--- src/rtl/kurm_fetch_queue.sv ---
// kurm_fetch_queue: fetch PC, one-cycle-latency instruction memory requests,
// and a first-word-fall-through FIFO of {instruction, pc} for the datapath.
// A redirect flushes buffered and in-flight words and restarts fetch.
module kurm_fetch_queue #(
   parameter int          DEPTH    = 4,
   parameter logic [15:0] PC_RESET = 16'h0000
) (
   input  logic                       clk,
   input  logic                       rst_n,
   output logic                       imem_req,
   output logic [15:0]                imem_addr,
   input  logic [15:0]                imem_data,
   input  logic                       redirect,
   input  logic [15:0]                redirect_pc,
   output logic                       inst_valid,
   output logic [15:0]                inst_data,
   output logic [15:0]                inst_pc,
   input  logic                       inst_ready,
   output logic [$clog2(DEPTH):0]     count
);

   localparam int PW = $clog2(DEPTH);
   localparam int CW = PW + 1;
   localparam logic [15:0] PC_START = {PC_RESET[15:1], 1'b0};

   typedef enum logic {BOOT, RUN} state_t;

   state_t          state_q, state_d;
   logic [15:0]     fpc_q, fpc_d;
   logic            inflight_q, inflight_d;
   logic [15:0]     req_pc_q, req_pc_d;
   logic [PW-1:0]   rd_q, rd_d;
   logic [PW-1:0]   wr_q, wr_d;
   logic [CW-1:0]   count_q, count_d;

   logic [15:0]     data_mem [DEPTH];
   logic [15:0]     pc_mem   [DEPTH];

   logic            req;
   logic            push;
   logic            pop;
   logic            valid;

   function automatic logic [PW-1:0] next_ptr(input logic [PW-1:0] p);
      next_ptr = (p == PW'(DEPTH - 1)) ? '0 : p + 1'b1;
   endfunction

   // Request/handshake decode, next-state and outputs
   always_comb begin
      state_d    = state_q;
      fpc_d      = fpc_q;
      inflight_d = inflight_q;
      req_pc_d   = req_pc_q;
      rd_d       = rd_q;
      wr_d       = wr_q;
      count_d    = count_q;

      valid = (count_q != '0);
      // The pop happening this cycle is not credited toward free space.
      req   = (state_q == RUN) && !redirect &&
              ((int'(count_q) + int'(inflight_q)) < DEPTH);
      push  = inflight_q && !redirect;
      pop   = valid && inst_ready && !redirect;

      if (state_q == BOOT) begin
         state_d = RUN;
         if (redirect) begin
            fpc_d = {redirect_pc[15:1], 1'b0};
         end
      end else if (redirect) begin
         fpc_d      = {redirect_pc[15:1], 1'b0};
         inflight_d = 1'b0;
         rd_d       = '0;
         wr_d       = '0;
         count_d    = '0;
      end else begin
         if (push) begin
            wr_d = next_ptr(wr_q);
         end
         if (pop) begin
            rd_d = next_ptr(rd_q);
         end
         count_d    = count_q + CW'(push) - CW'(pop);
         inflight_d = req;
         if (req) begin
            req_pc_d = fpc_q;
            fpc_d    = fpc_q + 16'd2;
         end
      end

      imem_req   = req;
      imem_addr  = (state_q == RUN) ? fpc_q : '0;
      inst_valid = valid;
      inst_data  = valid ? data_mem[rd_q] : '0;
      inst_pc    = valid ? pc_mem[rd_q] : '0;
      count      = count_q;
   end

   // Control state register with asynchronous flush on reset
   always_ff @(posedge clk or negedge rst_n) begin
      if (!rst_n) begin
         state_q    <= BOOT;
         fpc_q      <= PC_START;
         inflight_q <= 1'b0;
         req_pc_q   <= '0;
         rd_q       <= '0;
         wr_q       <= '0;
         count_q    <= '0;
      end else begin
         state_q    <= state_d;
         fpc_q      <= fpc_d;
         inflight_q <= inflight_d;
         req_pc_q   <= req_pc_d;
         rd_q       <= rd_d;
         wr_q       <= wr_d;
         count_q    <= count_d;
      end
   end

   // FIFO storage; contents are don't-care until counted as valid
   always_ff @(posedge clk) begin
      if (push) begin
         data_mem[wr_q] <= imem_data;
         pc_mem[wr_q]   <= req_pc_q;
      end
   end

endmodule

--- config.mk ---
export PLATFORM = asap7
export DESIGN_NAME = kurm_fetch_queue
export DESIGN_NICKNAME = d
export VERILOG_FILES = /design/src/rtl/kurm_fetch_queue.sv
export SDC_FILE = /design/constraint.sdc
export NUM_CORES = 1
export LEC_CHECK = 0
export ABC_CLOCK_PERIOD_IN_PS = 365
export BUFFER_PORTS_ARGS = -buffer_cell BUFx2_ASAP7_75t_R
export CAP_MARGIN = 20
export CORE_MARGIN = 0.5
export CORE_UTILIZATION = 55
export CORNER = TC
export DETAILED_ROUTE_END_ITERATION = 8
export GPL_TIMING_DRIVEN = 0
export PLACE_DENSITY = 0.8
export SETUP_SLACK_MARGIN = 2.0
export SLEW_MARGIN = 20
export SYNTH_ARGS = -nofsm -noshare
export SYNTH_HDL_FRONTEND = slang
export SYNTH_SLANG_ARGS = --single-unit
--- constraint.sdc ---
# times in ps, capacitances in fF
create_clock -name clk -period 365 [get_ports clk]
set_input_delay 18.25 -clock clk [delete_from_list [all_inputs] [get_ports clk]]
set_output_delay 18.25 -clock clk [all_outputs]
set_load 2 [all_outputs]
--- asap7_excerpts/config.mk ---
# Excerpt of asap7/config.mk
# The design's config.mk overrides what is set with ?=.
export DONT_USE_CELLS          = *x1p*_ASAP7* *xp*_ASAP7*
export DONT_USE_CELLS          += SDF* ICG*
export IO_PLACER_H             ?= M4
export IO_PLACER_V             ?= M5
export PLACE_DENSITY ?= 0.60
export MIN_ROUTING_LAYER       ?= M2
export MIN_CLK_ROUTING_LAYER   ?= M4
export MAX_ROUTING_LAYER       ?= M7
--- asap7_excerpts/tech.lef ---
# Excerpt of asap7/lef/asap7_tech_1x_201209.lef
LAYER M1
  TYPE ROUTING ;
  DIRECTION VERTICAL ;
  PITCH 0.036 ;
  WIDTH 0.018 ;
END M1
LAYER M2
  TYPE ROUTING ;
  DIRECTION HORIZONTAL ;
  WIDTH 0.018 ;
  PITCH 0.045 0.036 ;
END M2
LAYER M3
  TYPE ROUTING ;
  DIRECTION VERTICAL ;
  PITCH 0.036 ;
  WIDTH 0.018 ;
END M3
LAYER M4
  TYPE ROUTING ;
  DIRECTION HORIZONTAL ;
  PITCH 0.048 ;
  WIDTH 0.024 ;
END M4
LAYER M5
  TYPE ROUTING ;
  DIRECTION VERTICAL ;
  PITCH 0.048 ;
  WIDTH 0.024 ;
END M5
LAYER M6
  TYPE ROUTING ;
  DIRECTION HORIZONTAL ;
  PITCH 0.064 ;
  WIDTH 0.032 ;
END M6
LAYER M7
  TYPE ROUTING ;
  DIRECTION VERTICAL ;
  PITCH 0.064 ;
  WIDTH 0.032 ;
  TYPE ROUTING ;
  DIRECTION VERTICAL ;
END M7
# Excerpt of asap7/lef/asap7sc7p5t_28_R_1x_220121a.lef
SITE asap7sc7p5t
  CLASS CORE ;
  SIZE 0.054 BY 0.270 ;
END asap7sc7p5t
--- asap7_excerpts/setRC.tcl ---
# Excerpt of asap7/setRC.tcl
# Resistance in kohm and capacitance in fF, per um of wire. Final timing uses extracted values instead.
set_layer_rc -layer M2 -resistance 4.62311E-02 -capacitance 1.84542E-01
set_layer_rc -layer M3 -resistance 3.63251E-02 -capacitance 1.53955E-01
set_layer_rc -layer M4 -resistance 2.03083E-02 -capacitance 1.89434E-01
set_layer_rc -layer M5 -resistance 1.93005E-02 -capacitance 1.71593E-01
set_layer_rc -layer M6 -resistance 1.18619E-02 -capacitance 1.76146E-01
set_layer_rc -layer M7 -resistance 1.25311E-02 -capacitance 1.47030E-01
set_wire_rc -signal -resistance 3.23151E-02 -capacitance 1.73323E-01
set_wire_rc -clock -resistance 5.13971E-02 -capacitance 1.44549E-01
--- asap7_excerpts/cells.lib ---
/* Excerpt of the cell library that the flow read, with its values unchanged. It holds, for a
   selection of cell families, the type with the most instances after synthesis (run 1). It also
   covers part of the worst setup path after layout (run 1). Delay tables are given for some arcs of
   that path, cut to the rows and columns near its slews and loads. Of an arc's conditions, only
   those that set its delay on the path are kept. Further tables are examples, with their first few
   index points only. Units and nominal conditions, the same in each file, are given once. Other
   cells, attributes and tables are omitted. */
/* asap7/lib/NLDM/asap7sc7p5t_AO_RVT_TT_nldm_211120.lib.gz */
library (asap7sc7p5t_AO_RVT_TT_nldm_211120) {
  delay_model : table_lookup;
  capacitive_load_unit (1,ff);
  leakage_power_unit : "1pW";
  time_unit : "1ps";
  voltage_unit : "1V";
  nom_temperature : 25;
  nom_voltage : 0.7;
  operating_conditions (PVT_0P7V_25C) {
    process : 1;
    temperature : 25;
    voltage : 0.7;
  }
  cell (AO21x1_ASAP7_75t_R) {
    area : 0.08748;
    leakage_power () {
      value : 121.333;
    }
    pin (Y) {
      direction : output;
      function : "(A1 * A2) + (B)";
    }
    pin (A1) {
      direction : input;
      capacitance : 0.556025;
      rise_capacitance : 0.556025;
      fall_capacitance : 0.547479;
    }
    pin (A2) {
      direction : input;
      capacitance : 0.57002;
      rise_capacitance : 0.57002;
      fall_capacitance : 0.56961;
    }
    pin (B) {
      direction : input;
      capacitance : 0.570737;
      rise_capacitance : 0.56451;
      fall_capacitance : 0.570737;
    }
  }
}
/* asap7/lib/NLDM/asap7sc7p5t_INVBUF_RVT_TT_nldm_220122.lib.gz */
library (asap7sc7p5t_INVBUF_RVT_TT_nldm_211120) {
  cell (INVx1_ASAP7_75t_R) {
    area : 0.04374;
    leakage_power () {
      value : 51.1588;
    }
    pin (Y) {
      direction : output;
      function : "!A";
    }
    pin (A) {
      direction : input;
      capacitance : 0.619928;
      rise_capacitance : 0.619928;
      fall_capacitance : 0.619647;
    }
  }
}
/* asap7/lib/NLDM/asap7sc7p5t_SEQ_RVT_TT_nldm_220123.lib */
library (asap7sc7p5t_SEQ_RVT_TT_nldm_220123) {
  lu_table_template (delay_template_7x7) {
    variable_1 : input_net_transition;
    variable_2 : total_output_net_capacitance;
  }
  power_lut_template (passive_power_template_7x1) {
    variable_1 : input_transition_time;
  }
  cell (DFFASRHQNx1_ASAP7_75t_R) {
    area : 0.37908;
    pin (QN) {
      direction : output;
      function : "IQN";
      timing () {
        related_pin : "CLK";
        timing_sense : non_unate;
        timing_type : rising_edge;
        cell_rise (delay_template_7x7) {
          index_1 ("10, 20");
          index_2 ("0.72, 1.44");
          values ( \
            "53.0107, 58.1956", \
            "56.3661, 61.5683" \
          );
        }
      }
    }
    pin (CLK) {
      direction : input;
      capacitance : 0.462899;
      rise_capacitance : 0.462899;
      fall_capacitance : 0.461096;
    }
    pin (D) {
      direction : input;
      capacitance : 0.561679;
      rise_capacitance : 0.561679;
      fall_capacitance : 0.558755;
    }
    pin (RESETN) {
      direction : input;
      capacitance : 0.73979;
      rise_capacitance : 0.73979;
      fall_capacitance : 0.737324;
    }
    pin (SETN) {
      direction : input;
      capacitance : 1.07945;
      rise_capacitance : 1.07724;
      fall_capacitance : 1.07945;
    }
    ff (IQN,IQNN) {
      clear : "!SETN";
      clocked_on : "CLK";
      next_state : "!D";
      preset : "!RESETN";
    }
  }
  cell (DFFHQNx1_ASAP7_75t_R) {
    area : 0.2916;
    leakage_power () {
      value : 229.737;
    }
    pin (QN) {
      direction : output;
      function : "IQN";
    }
    pin (CLK) {
      direction : input;
      capacitance : 0.474736;
      rise_capacitance : 0.474467;
      fall_capacitance : 0.474736;
      internal_power () {
        when : "(!D * !QN)";
        fall_power (passive_power_template_7x1) {
          index_1 ("5, 10");
          values ( \
            "0.573837, 0.570405" \
          );
        }
      }
    }
    pin (D) {
      direction : input;
      capacitance : 0.558822;
      rise_capacitance : 0.558822;
      fall_capacitance : 0.555706;
    }
    ff (IQN,IQNN) {
      clocked_on : "CLK";
      next_state : "!D";
    }
  }
}
/* asap7/lib/NLDM/asap7sc7p5t_SIMPLE_RVT_TT_nldm_211120.lib.gz */
library (asap7sc7p5t_SIMPLE_RVT_TT_nldm_211120) {
  lu_table_template (delay_template_7x7_x1) {
    variable_1 : input_net_transition;
    variable_2 : total_output_net_capacitance;
  }
  power_lut_template (power_template_7x7_x1) {
    variable_1 : input_transition_time;
    variable_2 : total_output_net_capacitance;
  }
  cell (FAx1_ASAP7_75t_R) {
    area : 0.20412;
    pin (CON) {
      direction : output;
      function : "(!A * !B) + (!A * !CI) + (!B * !CI)";
      timing () {
        related_pin : "CI";
        timing_sense : negative_unate;
        timing_type : combinational;
        when : "(!A * B)";
        cell_rise (delay_template_7x7_x1) {
          index_1 ("10, 20");
          index_2 ("0.72, 1.44");
          values ( \
            "20.0723, 25.8776", \
            "23.0903, 28.9828" \
          );
        }
      }
    }
    pin (SN) {
      direction : output;
      function : "(A * B * !CI) + (A * !B * CI) + (!A * B * CI) + (!A * !B * !CI)";
    }
    pin (A) {
      direction : input;
      capacitance : 1.82696;
      rise_capacitance : 1.82329;
      fall_capacitance : 1.82696;
    }
    pin (B) {
      direction : input;
      capacitance : 1.99671;
      rise_capacitance : 1.99586;
      fall_capacitance : 1.99671;
    }
    pin (CI) {
      direction : input;
      capacitance : 1.49446;
      rise_capacitance : 1.4923;
      fall_capacitance : 1.49446;
    }
  }
  cell (NAND2x1_ASAP7_75t_R) {
    area : 0.08748;
    leakage_power () {
      value : 91.2355;
    }
    pin (Y) {
      direction : output;
      function : "(!A) + (!B)";
      timing () {
        related_pin : "B";
        timing_sense : negative_unate;
        timing_type : combinational;
        cell_rise (delay_template_7x7_x1) {
          index_1 ("10, 20, 40, 80");
          index_2 ("0.72, 1.44, 2.88");
          values ( \
            "10.162, 13.1686, 19.0423", \
            "13.3084, 16.7799, 22.6515", \
            "17.7759, 22.5123, 29.8862", \
            "24.1527, 30.6965, 40.686" \
          );
        }
      }
      internal_power () {
        related_pin : "B";
        rise_power (power_template_7x7_x1) {
          index_1 ("5, 10, 20");
          index_2 ("0.72, 1.44, 2.88");
          values ( \
            "0.193895, 0.201608, 0.207855", \
            "0.186267, 0.19231, 0.1993", \
            "0.178721, 0.183319, 0.190284" \
          );
        }
      }
    }
    pin (A) {
      direction : input;
      capacitance : 0.990183;
      rise_capacitance : 0.990183;
      fall_capacitance : 0.953971;
    }
    pin (B) {
      direction : input;
      capacitance : 0.990331;
      rise_capacitance : 0.988843;
      fall_capacitance : 0.990331;
    }
  }
  cell (OR3x1_ASAP7_75t_R) {
    area : 0.08748;
    pin (Y) {
      direction : output;
      function : "(A) + (B) + (C)";
      timing () {
        related_pin : "C";
        timing_sense : positive_unate;
        timing_type : combinational;
        cell_fall (delay_template_7x7_x1) {
          index_1 ("10, 20, 40");
          index_2 ("0.72, 1.44, 2.88, 5.76");
          values ( \
            "29.074, 32.6708, 38.621, 48.8835", \
            "31.1625, 34.7543, 40.6799, 50.9759", \
            "34.8504, 38.4776, 44.4442, 54.7112" \
          );
        }
      }
    }
    pin (A) {
      direction : input;
      capacitance : 0.591509;
      rise_capacitance : 0.591509;
      fall_capacitance : 0.589412;
    }
    pin (B) {
      direction : input;
      capacitance : 0.553062;
      rise_capacitance : 0.541743;
      fall_capacitance : 0.553062;
    }
    pin (C) {
      direction : input;
      capacitance : 0.553348;
      rise_capacitance : 0.540973;
      fall_capacitance : 0.553348;
    }
  }
  cell (XNOR2x2_ASAP7_75t_R) {
    area : 0.16038;
    pin (Y) {
      direction : output;
      function : "(A * B) + (!A * !B)";
      timing () {
        related_pin : "B";
        timing_sense : negative_unate;
        timing_type : combinational;
        when : "!A";
        cell_fall (delay_template_7x7_x1) {
          index_1 ("10, 20, 40, 80, 160");
          index_2 ("1.44, 2.88");
          values ( \
            "35.6131, 39.2336", \
            "38.2382, 41.883", \
            "42.1618, 45.8018", \
            "47.7911, 51.4048", \
            "55.7011, 59.3283" \
          );
        }
      }
    }
    pin (A) {
      direction : input;
      capacitance : 0.972655;
      rise_capacitance : 0.968393;
      fall_capacitance : 0.972655;
    }
    pin (B) {
      direction : input;
      capacitance : 0.940348;
      rise_capacitance : 0.940348;
      fall_capacitance : 0.83577;
    }
  }
}
-- Word level (Yosys, flattened, before mapping)
Memories as Yosys holds them, arrays and structs flattened.
Cells that the tools add are included.
- bits in registers: 41
- bits in writable memories: 128
- bits of input ports: 36
- memories: 2
- add/sub/neg operators: 6
- $lt $le $gt $ge: 1
- equal/unequal tests: 2
- multiplexer cells: 17
- bitwise logic cells: 1
- reductions and logical operators: 15
- memory list (memory ; words ; bits a word ; rd ports ; clocked after memory_dff ; wr ports ; line ; text):
    data_mem ; 4 ; 16 ; 1 ; 0 ; 1 ; 36 ; logic [15:0] data_mem [DEPTH];
    pc_mem ; 4 ; 16 ; 1 ; 0 ; 1 ; 37 ; logic [15:0] pc_mem [DEPTH];
- operators by type and width (operator ; count):
    2-to-1 mux 16 bit ; 7
    adder 16 x 2 -> 16 bit, second input constant ; 1
    2-to-1 mux 2 bit ; 6
    nonzero test 2 bit ; 4
    AND reduction 2 bit ; 3
    logical AND 1 bit ; 5
    adder 2 x 1 -> 2 bit, second input constant ; 2
    adder 3 x 1 -> 4 bit ; 1
    == test 2 bit, second input constant ; 2
    < comparator 4 x 3 -> 1 bit, second input constant ; 1
    adder 3 x 1 -> 3 bit ; 1
    2-to-1 mux 1 bit ; 3
    2-to-1 mux 3 bit ; 1
    AND reduction 3 bit ; 1
    nonzero test 3 bit ; 1
    subtractor 3 x 1 -> 3 bit ; 1
    zero test 1 bit ; 1
    NOT 1 bit ; 1

-- Longest topological paths before layout
Gate-level depths: netlist (run 1).
- depth in word-level cells: 6
- depth in mapped cells: 10
- gate-level depth less buffers: 9

-- Worst setup path before layout (run 1)
OpenSTA, ideal clock, no wires.
- kind: register to register
- start point: reg count_q[1], in the netlist count[1]
- end point: reg count_q[2], in the netlist count[2]
- arrival time: 314.2 ps
- required time: 342.8 ps
- path slack: 28.6 ps
- cell stages (with the launch flop): 9
- period minus slack after synthesis: 336.4 ps
- cell sequence: DFFASRHQNx1 > NAND3x1 > NAND2x1 > XNOR2x2 > OR3x1 > FAx1 > XNOR2x2 > OR3x1 > NAND2x1
- longest elaborated chain between the ends: 5
- ends and longest elaborated chain (element ; line ; text):
    start, declared ; 34 ; logic [CW-1:0] count_q, count_d;
    start signal, assigned ; 116 ; count_q <= count_d;
    parallel branches: the longest is 3 deep, another holds adder 3 x 1 -> 3 bit ; - ;
    subtractor 3 x 1 -> 3 bit * ; 83 ; count_d = count_q + CW'(push) - CW'(pop);
    2-to-1 mux 3 bit * ; 70 ; end else if (redirect) begin
Every way passes the cells marked *.
A chain may end at the register's enable or synchronous reset.

-- Worst setup path after layout (run 1)
- start point: reg count_q[0], in the netlist count[0]
- end point: reg count_q[2], in the netlist count[2]
Same word-level chain as after synthesis.

-- The excerpt's cells in the synthesized netlist (run 1)
- cells by type (library cell ; count ; area of all instances (µm²)):
    DFFHQNx1 ; 124 ; 36.158
    NAND2x1 ; 105 ; 9.185
    INVx1 ; 88 ; 3.849
    AO21x1 ; 87 ; 7.611
    DFFASRHQNx1 ; 39 ; 14.784
    OR3x1 ; 15 ; 1.312
    XNOR2x2 ; 2 ; 0.321
    FAx1 ; 1 ; 0.204
    types not in the excerpt (29) ; 429 ; 43.113
    all cells ; 890 ; 116.538

-- Worst setup path after layout (run 1), arc by arc
Loads are pin plus wire capacitance. Wire resistance can move a delay away from a plain table lookup.
- kind: register to register
- launch clock arrival: 85.6 ps
- arcs (library cell ; pins ; edges ; wire delay to the input (ps) ; slew at the input (ps) ; fanout ; load (fF) ; arc delay (ps) ; arrival at the output (ps)):
    DFFASRHQNx1 ; CLK -> QN ; rise -> rise ; 0.0 ; 18.8 ; 1 ; 0.70 ; 55.8 ; 141.4
    BUFx2 ; A -> Y ; rise -> rise ; 0.1 ; 18.5 ; 9 ; 9.18 ; 37.2 ; 178.7
    NAND3x2 ; B -> Y ; rise -> fall ; 1.5 ; 46.4 ; 9 ; 8.47 ; 27.2 ; 207.3
    NAND2x1 ; B -> Y ; fall -> rise ; 0.6 ; 43.2 ; 2 ; 1.73 ; 24.7 ; 232.6
    XNOR2x2 ; B -> Y ; rise -> fall ; 0.1 ; 27.2 ; 2 ; 1.98 ; 40.9 ; 273.6
    OR3x1 ; C -> Y ; fall -> fall ; 0.2 ; 14.2 ; 1 ; 1.74 ; 34.7 ; 308.6
    FAx1 ; CI -> CON ; fall -> rise ; 0.1 ; 19.6 ; 1 ; 1.00 ; 25.2 ; 334.0
    XNOR2x2 ; B -> Y ; rise -> fall ; 0.1 ; 40.7 ; 2 ; 1.30 ; 41.9 ; 375.9
    OR3x1 ; C -> Y ; fall -> fall ; 0.1 ; 12.3 ; 1 ; 1.20 ; 31.9 ; 407.9
    NAND2x1 ; B -> Y ; fall -> rise ; 0.1 ; 15.8 ; 1 ; 0.73 ; 12.0 ; 420.1
- arrival time: 420.1 ps
- required time: 429.6 ps
- path slack: 9.5 ps

==> results of run 1 <==
-- layout make-up --
class	count	area share
plain buffers	68	0.0385
clock buffers	22	0.0301
clock inverters	10	0.00644
inverters	89	0.0281
multi-input cells	568	0.401
flip-flops and latches	163	0.363
well taps	106	0.0220
tie cells	42	0.0131
repair buffers	188	0.0976
-- flip-flops by register name (all words and copies together), names as in the netlist --
| signal | count |
|---|---|
| rd_q | 2 |
| state_q | 1 |
| count | 3 |
| data_mem | 64 |
| fpc_q | 15 |
| pc_mem | 60 |
| inflight_q | 1 |
| wr_q | 2 |
| req_pc_q | 15 |
-- cells by family (layout without fill, tap and decap cells) --
group / after synthesis / count (layout) / share of synthesized area
compound gates: 293 / 293 / 0.267
simple gates: 272 / 272 / 0.211
flops: 163 / 163 / 0.437
buf+inv: 157 / 377 / 0.0801
other cells: 2 / 42 / 0.000751
xor+xnor: 2 / 2 / 0.00275
fa+ha+maj: 1 / 1 / 0.00175
-- worst max-delay path: cells and delay by family (launching register included) --
family	cells	cell delay (ps)
xor gates and xnor gates	2	83
buffers and inverters	1	37
DFF	1	56
and+or+nand+nor	5	131
adders and majority gates	1	25
-- metrics by stage --
stage	power [uW]	hold slack, ps	utilization	area, um2
2_1_floorplan	1790	-2.91	-	118
3_3_place_gp	1990	45.5	0.616	128
3_5_place_dp	2000	45.8	0.616	128
4_1_cts	2490	0.0519	0.677	140
5_1_grt	2570	1.66	0.678	140
6_report	2500	2.13	0.678	140
-- cell usage after synthesis --
library cell / count
OR5x1: 4
AO32x1: 2
AO21x1: 87
AND2x2: 65
NAND2x1: 105
OA211x2: 65
OR3x2: 1
OA31x2: 1
INVx1: 88
OA22x2: 1
AND4x1: 6
TIEHIx1: 1
AND3x1: 5
TIELOx1: 1
DFFHQNx1: 124
AO22x1: 11
AO22x2: 1
AOI22x1: 4
OR3x1: 15
BUFx4f: 3
NOR3x1: 4
DFFASRHQNx1: 39
BUFx6f: 2
FAx1: 1
OR4x1: 6
XNOR2x2: 2
OAI21x1: 7
NOR2x1: 54
INVx5: 1
AOI21x1: 36
OA21x2: 76
NAND3x1: 2
OAI22x1: 1
OR2x2: 5
BUFx2: 53
AO31x2: 1
BUFx3: 10
-- power groups by stage --
| stage | Clock [uW] | Sequential (uW) | Combinational (uW) |
|---|---|---|---|
| floorplan | 0 | 1020 | 769 |
| global placement | 0 | 1040 | 947 |
| detailed placement | 0 | 1050 | 955 |
| CTS | 464 | 1030 | 1000 |
| global route | 478 | 1040 | 1050 |
| finish | 462 | 1030 | 1010 |
-- repair_timing --
action / 4_1_cts / 5_1_grt
pin swaps: 0 / 0
endpoints found under the hold margin: 122 / 1
gates resized for setup: 1 / 2
setup endpoints to repair: 1 / 31
hold buffers: 102 / 1
gates cloned: 0 / 0
-- path summary, 6_finish.rpt --
| kind | slack [ps] | startpoint | endpoint |
|---|---|---|---|
| max in group asynchronous | 308 | rst_n | fpc_q[4]$_DFFE_PN0P_ |
| setup reg to reg | 9 | count[0]$_DFFE_PN0P_ | count[2]$_DFFE_PN0P_ |
| min in group clk | 4 | inst_ready | count[0]$_DFFE_PN0P_ |
| hold / removal | 2 | rst_n | count[0]$_DFFE_PN0P_ |
| setup / recovery | 9 | count[0]$_DFFE_PN0P_ | count[2]$_DFFE_PN0P_ |
| hold reg to reg | 53 | pc_mem[2][9]$_DFFE_PP_ | pc_mem[2][9]$_DFFE_PP_ |
-- layer usage --
layer | vias to the layer above | track usage
M3 | 538 | 0.243
M7 | - | 0
M2 | 4685 | 0.302
M1 | 3416 | -
M5 | 0 | 0.0222
M6 | 0 | 0
M4 | 67 | 0.0299
==> results.py, run 1 <==
metrics = {
    "logic_synthesis": {
        "synth-seq-area-share": 0.437,
        "synth_top_area_frac": 0.310,
        "syn-instance-count": 890,
        "yosysTopAreaCell": "DFFHQNx1",
        "ys_ff_latch": 163,
        "avgSynthCellArea_um2": 0.131,
        "ys_types": 37,
        "synthesis.area_um2": 117,
        "yosys_warnings": 1,
        "synth_area_leaders": "DFFHQNx1, DFFASRHQNx1, NAND2x1",
    },
    "final_layout": {
        "stdcell_count": 1256,
        "regArea_um2": 50.9,
        "nNetsFinal": 1174,
        "nFillCells": 1070,
        "area_growth_syn_to_layout_pct": 20.5,
        "final_cell_mix": "BUFx2, DFFHQNx1, NAND2x1, INVx1, AO21x1",
        "drive_above_1_share": 0.442,
        "multi_input_area_um2": 56.3,
        "final_common_cell": "BUFx2",
        "n_antenna_cell": 0,
    },
    "route": {
        "wl_per_cell_um": 1.89,
        "drcViolationCount": 0,
        "wirelength_um": 2370,
        "dr.max_layer_used": "M5",
        "postRouteAntennaNets": 0,
        "m2Wirelength_um": 916,
        "dr.pass1.iters": 4,
        "m4_length_um": 246,
        "routed_via_density": 6.93,
        "drt_iter0_markers": 126,
        "num_vias": 8706,
        "wl_m3_um": 1160,
    },
    "die": {
        "io_pins": 89,
        "die_w_um": 15.6,
        "initial_core_util": 0.563,
        "die_h_um": 15.6,
        "die_area_um2": 242,
        "rows": 53,
        "coreArea_um2": 207,
    },
    "global_routing": {
        "first_global_vias": 7969,
        "grt_start_max_net_pins": 40,
        "grt_util_all_layers": 0.122,
        "grt_pass1_wl_um": 3850,
        "overflow": 0,
    },
    "flow_run": {
        "maxCapViolCount": 0,
    },
    "sta": {
        "final.setup.tns_ps": 0,
        "finClkSkew_ps": 6.16,
        "grt_setup_unrepaired": "yes",
        "tightest_slew_ps": 182,
        "setup_ws_ps": 9.48,
        "max_freq_mhz": 2810,
        "slew_headroom": 0.432,
        "fin_crit_ps": 356,
        "setup_violations": 0,
        "final_hold_viol_count": 0,
        "drv_slew": 0,
        "period_share": 0.974,
    },
    "clock_network": {
        "clkSinkCount": 163,
        "htree_levels": 4,
        "clkSlewWorstSetupHoldPaths_ps": 19,
        "clock_latency_ps": 86,
        "cts_buffer_depth": 2,
        "cts_buffers": 17,
        "cts_tree": "built",
        "root_buffer": "BUFx4",
        "cts_setup_buffers": 0,
    },
    "power_and_ir_drop": {
        "power_leakage_uw": 0.120,
        "ir_drop_v": 0.00584,
        "intPower_uw": 1650,
        "p_per_area_mw_per_mm2": 17800,
        "p_sw_frac": 0.340,
        "switchingPower_uw": 850,
        "combPwrFrac": 0.403,
        "clkPwrFrac": 0.185,
        "seqPwrFrac": 0.412,
    },
    "worst_hold_path": {
        "min_path_type": "in2async",
    },
    "worst_setup_path": {
        "worstPathRequired_ps": 430,
        "crit_chain": "BUFx2, NAND3x2, NAND2x1, XNOR2x2, OR3x1, FAx1, XNOR2x2, OR3x1, NAND2x1",
        "arrival_ps": 420,
        "worstSetupPathType": "reg2reg",
        "end_kind": "flop",
        "critPathSlowestCell": "DFFASRHQNx1",
        "slowest_delay_ps": 56,
        "critPathMaxFanout": 9,
        "rr_worst_depth": 9,
        "start_kind": "flop",
    },
    "placed_design": {
        "dpl_worst_slack_ps": 0.655,
        "hpwl_um": 1680,
        "place_inst": 1121,
        "gp_congestion": 0.557,
        "io_buffers": 85,
    },
    "status": {
        "outcome": "complete, no violations",
    },
}
Power figures use the tool's default switching activity.
==> run 2: changes to the inputs <==
--- a/config.mk
+++ b/config.mk
@@ -8,12 +8,14 @@
 export ABC_CLOCK_PERIOD_IN_PS = 365
 export BUFFER_PORTS_ARGS = -buffer_cell BUFx2_ASAP7_75t_R
 export CAP_MARGIN = 20
+export CELL_PAD_IN_SITES_DETAIL_PLACEMENT = 0
+export CELL_PAD_IN_SITES_GLOBAL_PLACEMENT = 2
 export CORE_MARGIN = 0.5
-export CORE_UTILIZATION = 55
+export CORE_UTILIZATION = 39
 export CORNER = TC
 export DETAILED_ROUTE_END_ITERATION = 8
 export GPL_TIMING_DRIVEN = 0
-export PLACE_DENSITY = 0.8
+export PLACE_DENSITY = 0.84
 export SETUP_SLACK_MARGIN = 2.0
 export SLEW_MARGIN = 20
 export SYNTH_ARGS = -nofsm -noshare
==> results.py, run 2 (synthesis gave the netlist of run 1 again) <==
metrics = {
    "status": {
        "outcome": "complete, but fails checks",
        "violations": "hold timing",
    },
    "clock_network": {
        "clkSlewWorstSetupHoldPaths_ps": 18,
        "root_buffer": "BUFx4",
        "cts_buffer_depth": 2,
        "cts_buffers": 17,
        "clock_latency_ps": 86,
        "clkSinkCount": 163,
        "htree_levels": 4,
        "cts_tree": "built",
    },
    "worst_hold_path": {
        "min_path_type": "in2async",
    },
    "worst_setup_path": {
        "start_kind": "flop",
        "r2r-end": "count[2]$_DFFE_PN0P_",
        "worstPathRequired_ps": 431,
        "worstSetupPathType": "reg2reg",
        "r2r_start": "count[1]$_DFFE_PN0P_",
        "end_kind": "flop",
        "rr_worst_depth": 8,
        "reg2reg_slack_ps": 11,
        "arrival_ps": 421,
        "critPathMaxFanout": 9,
    },
    "sta": {
        "grt_setup_unrepaired": "no",
        "drv_slew": 0,
        "final_hold_viol_count": 1,
        "slew_headroom": 0.377,
        "fin_crit_ps": 354,
        "setup_violations": 0,
        "finClkSkew_ps": 6.35,
        "period_share": 0.970,
        "max_freq_mhz": 2820,
        "tightest_slew_ps": 199,
        "final.setup.tns_ps": 0,
        "hold_ws_ps": -0.452,
    },
    "final_layout": {
        "postLayoutCoreUtil": 0.488,
        "largestRegisters": "data_mem (64), pc_mem (60)",
        "final_common_cell": "BUFx2",
        "top_register": "data_mem",
        "nNetsFinal": 1178,
        "area_growth_syn_to_layout_pct": 22.7,
        "drive_above_1_share": 0.444,
        "largest_reg_flops": 64,
        "final_cell_mix": "BUFx2, DFFHQNx1, NAND2x1, INVx1, AO21x1",
        "regArea_um2": 50.9,
        "nFillCells": 1623,
        "n_antenna_cell": 0,
        "multi_input_area_um2": 56.3,
    },
    "power_and_ir_drop": {
        "power_leakage_uw": 0.122,
        "p_per_area_mw_per_mm2": 17900,
        "ir_drop_v": 0.00478,
        "power_uw": 2560,
    },
    "flow_run": {
        "maxCapViolCount": 0,
    },
    "route": {
        "num_vias": 8732,
        "m4_length_um": 154,
        "wl_per_cell_um": 2.08,
        "drt_iter0_markers": 121,
        "postRouteAntennaNets": 0,
        "wirelength_um": 2670,
        "drcViolationCount": 0,
        "routed_via_density": 6.82,
        "m2Wirelength_um": 1170,
        "wl_m3_um": 1290,
        "dr.pass1.iters": 4,
    },
    "global_routing": {
        "first_global_vias": 8057,
        "grt_start_max_net_pins": 40,
        "overflow": 0,
        "grt_pass1_wl_um": 4190,
        "grt_util_all_layers": 0.0986,
    },
    "die": {
        "rows": 63,
        "die_area_um2": 334,
        "io_pins": 89,
        "coreArea_um2": 293,
        "die_w_um": 18.3,
        "die_h_um": 18.3,
        "initial_core_util": 0.398,
    },
    "placed_design": {
        "hpwl_um": 1830,
        "io_buffers": 85,
        "gp_congestion": 0.543,
    },
}
-- run 2: cell count changes in the layout (fill, tap and decap cells not counted), sizes merged --
cell / before / now
BUF: 278 / 281
CKINVDC: 0 / 5
INV: 99 / 95
-- run 2: report_power, final --
group / internal (uW) / total [uW] / switching (uW) / leakage, uW
logic: 539 / 1010 / 474 / 0.0781
registers: 859 / 1030 / 168 / 0.0350
clock network: 284 / 517 / 233 / 0.00848
total: 1680 / 2560 / 876 / 0.122
-- run 2: per-stage QoR --
step	instance area, um2	hold WS, ps	setup WS [ps]	std cells
2_1_floorplan	118	-2.91	28.6	930
3_3_place_gp	128	45.6	1.80	1141
3_5_place_dp	128	46.2	-0.736	1141
4_1_cts	143	0.0408	8.32	1277
5_1_grt	143	0.0442	2.61	1280
6_report	143	-0.452	10.9	1280
-- run 2: critical path, stage by stage (launching register included) --
cell,delay [ps]
DFFASRHQNx1,87
NAND3x2,49
NAND2x1,21
XNOR2x2,32
OR3x1,35
FAx1,25
XNOR2x2,42
OR3x1,31
NAND2x1,11
-- run 2: how the worst max path moves through the flow --
stage          slack, ps                 start  cells past startpoint                   end
4_1_cts                8   rd_q[0]$_DFFE_PN0P_                      6           inst_pc[14]
3_3_place_gp           2  count[1]$_DFFE_PN0P_                      8  count[2]$_DFFE_PN0P_
5_1_grt                3  count[1]$_DFFE_PN0P_                      8  count[2]$_DFFE_PN0P_
3_5_place_dp        -0.7  count[1]$_DFFE_PN0P_                      8  count[2]$_DFFE_PN0P_
6_report              11  count[1]$_DFFE_PN0P_                      8  count[2]$_DFFE_PN0P_
2_1_floorplan         29  count[1]$_DFFE_PN0P_                      8  count[2]$_DFFE_PN0P_
-- run 2: layout make-up --
| class | instances | area share |
|---|---|---|
| Sequential cell | 163 | 0.356 |
| Timing Repair Buffer | 192 | 0.0979 |
| Tie cell | 42 | 0.0128 |
| Multi-Input combinational cell | 568 | 0.394 |
| Buffer | 68 | 0.0383 |
| Clock buffer | 21 | 0.0319 |
| Tap cell | 126 | 0.0257 |
| Inverter | 89 | 0.0276 |
| Clock inverter | 11 | 0.0156 |
-- run 2: repair_timing --
action	CTS	global route
endpoints found under the setup margin	26	27
resized for setup	3	4
hold buffers	104	3
endpoints found under the hold margin	122	3
setup buffers	0	0
-- run 2: routing by layer --
metal | vias up | part of all wire | GRT usage
M4 | 61 | 0.058 | 0.0188
M2 | 4894 | 0.44 | 0.243
M5 | 0 | 0.019 | 0.0212
M1 | 3424 | - | -
M3 | 353 | 0.48 | 0.198
M7 | - | 0 | 0
M6 | 0 | 0 | 0
==> run 3: changes to the inputs <==
--- a/config.mk
+++ b/config.mk
@@ -6,16 +6,16 @@
 export NUM_CORES = 1
 export LEC_CHECK = 0
 export ABC_CLOCK_PERIOD_IN_PS = 365
-export BUFFER_PORTS_ARGS = -buffer_cell BUFx2_ASAP7_75t_R
 export CAP_MARGIN = 20
 export CELL_PAD_IN_SITES_DETAIL_PLACEMENT = 0
 export CELL_PAD_IN_SITES_GLOBAL_PLACEMENT = 2
 export CORE_MARGIN = 0.5
-export CORE_UTILIZATION = 39
+export CORE_UTILIZATION = 42
 export CORNER = TC
 export DETAILED_ROUTE_END_ITERATION = 8
+export DONT_BUFFER_PORTS = 1
 export GPL_TIMING_DRIVEN = 0
-export PLACE_DENSITY = 0.84
+export PLACE_DENSITY = 0.85
 export SETUP_SLACK_MARGIN = 2.0
 export SLEW_MARGIN = 20
 export SYNTH_ARGS = -nofsm -noshare
==> results.py, run 3 (synthesis gave the netlist of run 1 again) <==
metrics = {
    "clock_network": {
        "cts_buffers": 17,
        "cts_buffer_depth": 2,
        "clock_latency_ps": 85,
        "cts_tree": "built",
        "htree_levels": 4,
        "clkSinkCount": 163,
        "clkSlewWorstSetupHoldPaths_ps": 18,
        "root_buffer": "BUFx4",
    },
    "die": {
        "io_pins": 89,
        "rows": 61,
        "die_h_um": 17.7,
        "die_area_um2": 312,
        "die_w_um": 17.7,
        "coreArea_um2": 273,
        "initial_core_util": 0.427,
    },
    "route": {
        "wirelength_um": 2600,
        "routed_via_density": 6.87,
        "wl_per_cell_um": 2.11,
        "postRouteAntennaNets": 0,
        "dr.pass1.iters": 4,
        "drcViolationCount": 0,
        "drt_iter0_markers": 157,
        "num_vias": 8433,
    },
    "power_and_ir_drop": {
        "p_sw_frac": 0.351,
        "seqPwrFrac": 0.416,
        "intPower_uw": 1600,
        "clkPwrFrac": 0.194,
        "p_per_area_mw_per_mm2": 17800,
        "combPwrFrac": 0.390,
        "power_leakage_uw": 0.117,
        "ir_drop_v": 0.00789,
        "switchingPower_uw": 866,
    },
    "worst_setup_path": {
        "end_kind": "flop",
        "setup.worst_path.start": "count[0]$_DFFE_PN0P_",
        "start_kind": "flop",
        "arrival_ps": 412,
        "worstPathRequired_ps": 431,
        "worstSetupPathType": "reg2reg",
        "r2r_start": "count[0]$_DFFE_PN0P_",
        "critPathMaxFanout": 9,
    },
    "sta": {
        "fin_crit_ps": 347,
        "max_freq_mhz": 2880,
        "tightest_slew_ps": 184,
        "final.setup.tns_ps": 0,
        "finClkSkew_ps": 5.43,
        "period_share": 0.950,
        "drv_slew": 0,
        "hold_ws_ps": 3.86,
        "final_hold_viol_count": 0,
        "grt_setup_unrepaired": "no",
        "setup_violations": 0,
        "slew_headroom": 0.426,
    },
    "flow_run": {
        "maxCapViolCount": 0,
    },
    "final_layout": {
        "final_common_cell": "BUFx2",
        "area_growth_syn_to_layout_pct": 18.9,
        "nNetsFinal": 1129,
        "drive_above_1_share": 0.419,
        "final_cell_mix": "BUFx2, DFFHQNx1, NAND2x1, INVx1, AO21x1",
        "n_antenna_cell": 0,
        "largest_reg_flops": 64,
        "largestRegisters": "data_mem (64), pc_mem (60)",
        "top_register": "data_mem",
    },
    "placed_design": {
        "gp_congestion": 0.546,
        "hpwl_um": 1800,
        "io_buffers": 0,
    },
    "global_routing": {
        "grt_start_max_net_pins": 40,
        "first_global_vias": 7779,
        "grtUsagem2": 0.267,
        "grt_util_all_layers": 0.105,
        "overflow": 0,
        "grt_pass1_wl_um": 4060,
        "top_usage_layer": "M2",
        "m3_usage": 0.205,
        "grt_use_m4": 0.0204,
    },
    "worst_hold_path": {
        "hold_start": "redirect_pc[6]",
        "min_path_type": "in2reg",
    },
    "status": {
        "outcome": "complete, no violations",
    },
}
## run 3: cell count changes in the layout (fill, tap and decap cells not counted), sizes merged
cell	delta
BUF	-51
CKINVDC	-1
INV	+3
## run 3: final cells by class
type | count | area (um2)
Inverter | 89 | 3.95
Buffer | 68 | 5.39
Tap cell | 122 | 3.56
Sequential cell | 163 | 50.9
Fill cell | 1491 | 134
Clock buffer | 19 | 3.88
Clock inverter | 13 | 2.26
Timing Repair Buffer | 143 | 10.5
Tie cell | 42 | 1.84
Multi-Input combinational cell | 568 | 56.3
## run 3: what timing repair did
action,CTS,global route
setup endpoints to repair,1,1
pin swaps,0,0
hold buffers,141,0
setup buffers,0,2
resized for setup,1,1
hold endpoints to repair,134,0
## run 3: final timing paths
kind	endpoint	slack [ps]	cells after the start
worst max-delay path	count[2]$_DFFE_PN0P_	18	9
min in group asynchronous	state_q$_DFF_PN0_	7	4
max in group asynchronous	fpc_q[5]$_DFFE_PN0P_	307	4
worst min-delay path	fpc_q[6]$_DFFE_PN0P_	4	6
worst min register to register	pc_mem[2][10]$_DFFE_PP_	53	1
worst max register to register	count[2]$_DFFE_PN0P_	18	9
## run 3: power groups by stage
stage / combinational, uW / clock, uW / sequential (uW)
after floorplan: 769 / 0 / 1020
after global placement: 861 / 0 / 1040
after detailed placement: 864 / 0 / 1050
after CTS: 958 / 483 / 1030
after global routing: 1010 / 497 / 1040
final: 964 / 478 / 1030
## run 3: metal layers
metal	part of all wire	wire, um	up-vias
M1	-	-	3327
M2	0.44	1150	4660
M3	0.48	1230	384
M4	0.061	159	62
M5	0.018	46	0
M6	0	0	0
M7	0	0	-
## run 3: worst max-delay path: stages (launching register included)
cell         delay [ps]
DFFASRHQNx1          55
BUFx3                31
NAND3x2              25
NAND2x1              25
XNOR2x2              41
OR3x1                35
FAx1                 26
XNOR2x2              42
OR3x1                32
NAND2x1              12
## run 3: through the flow
step | util | instances | instance area (um2) | power, uW | setup slack [ps]
floorplan | - | 930 | 118 | 1790 | 28.6
global placement | 0.446 | 1052 | 122 | 1900 | -0.661
detailed placement | 0.446 | 1052 | 122 | 1910 | -1.77
CTS | 0.507 | 1225 | 138 | 2470 | 11.5
global route | 0.508 | 1227 | 139 | 2550 | 4.24
finish | 0.508 | 1227 | 139 | 2470 | 18.4
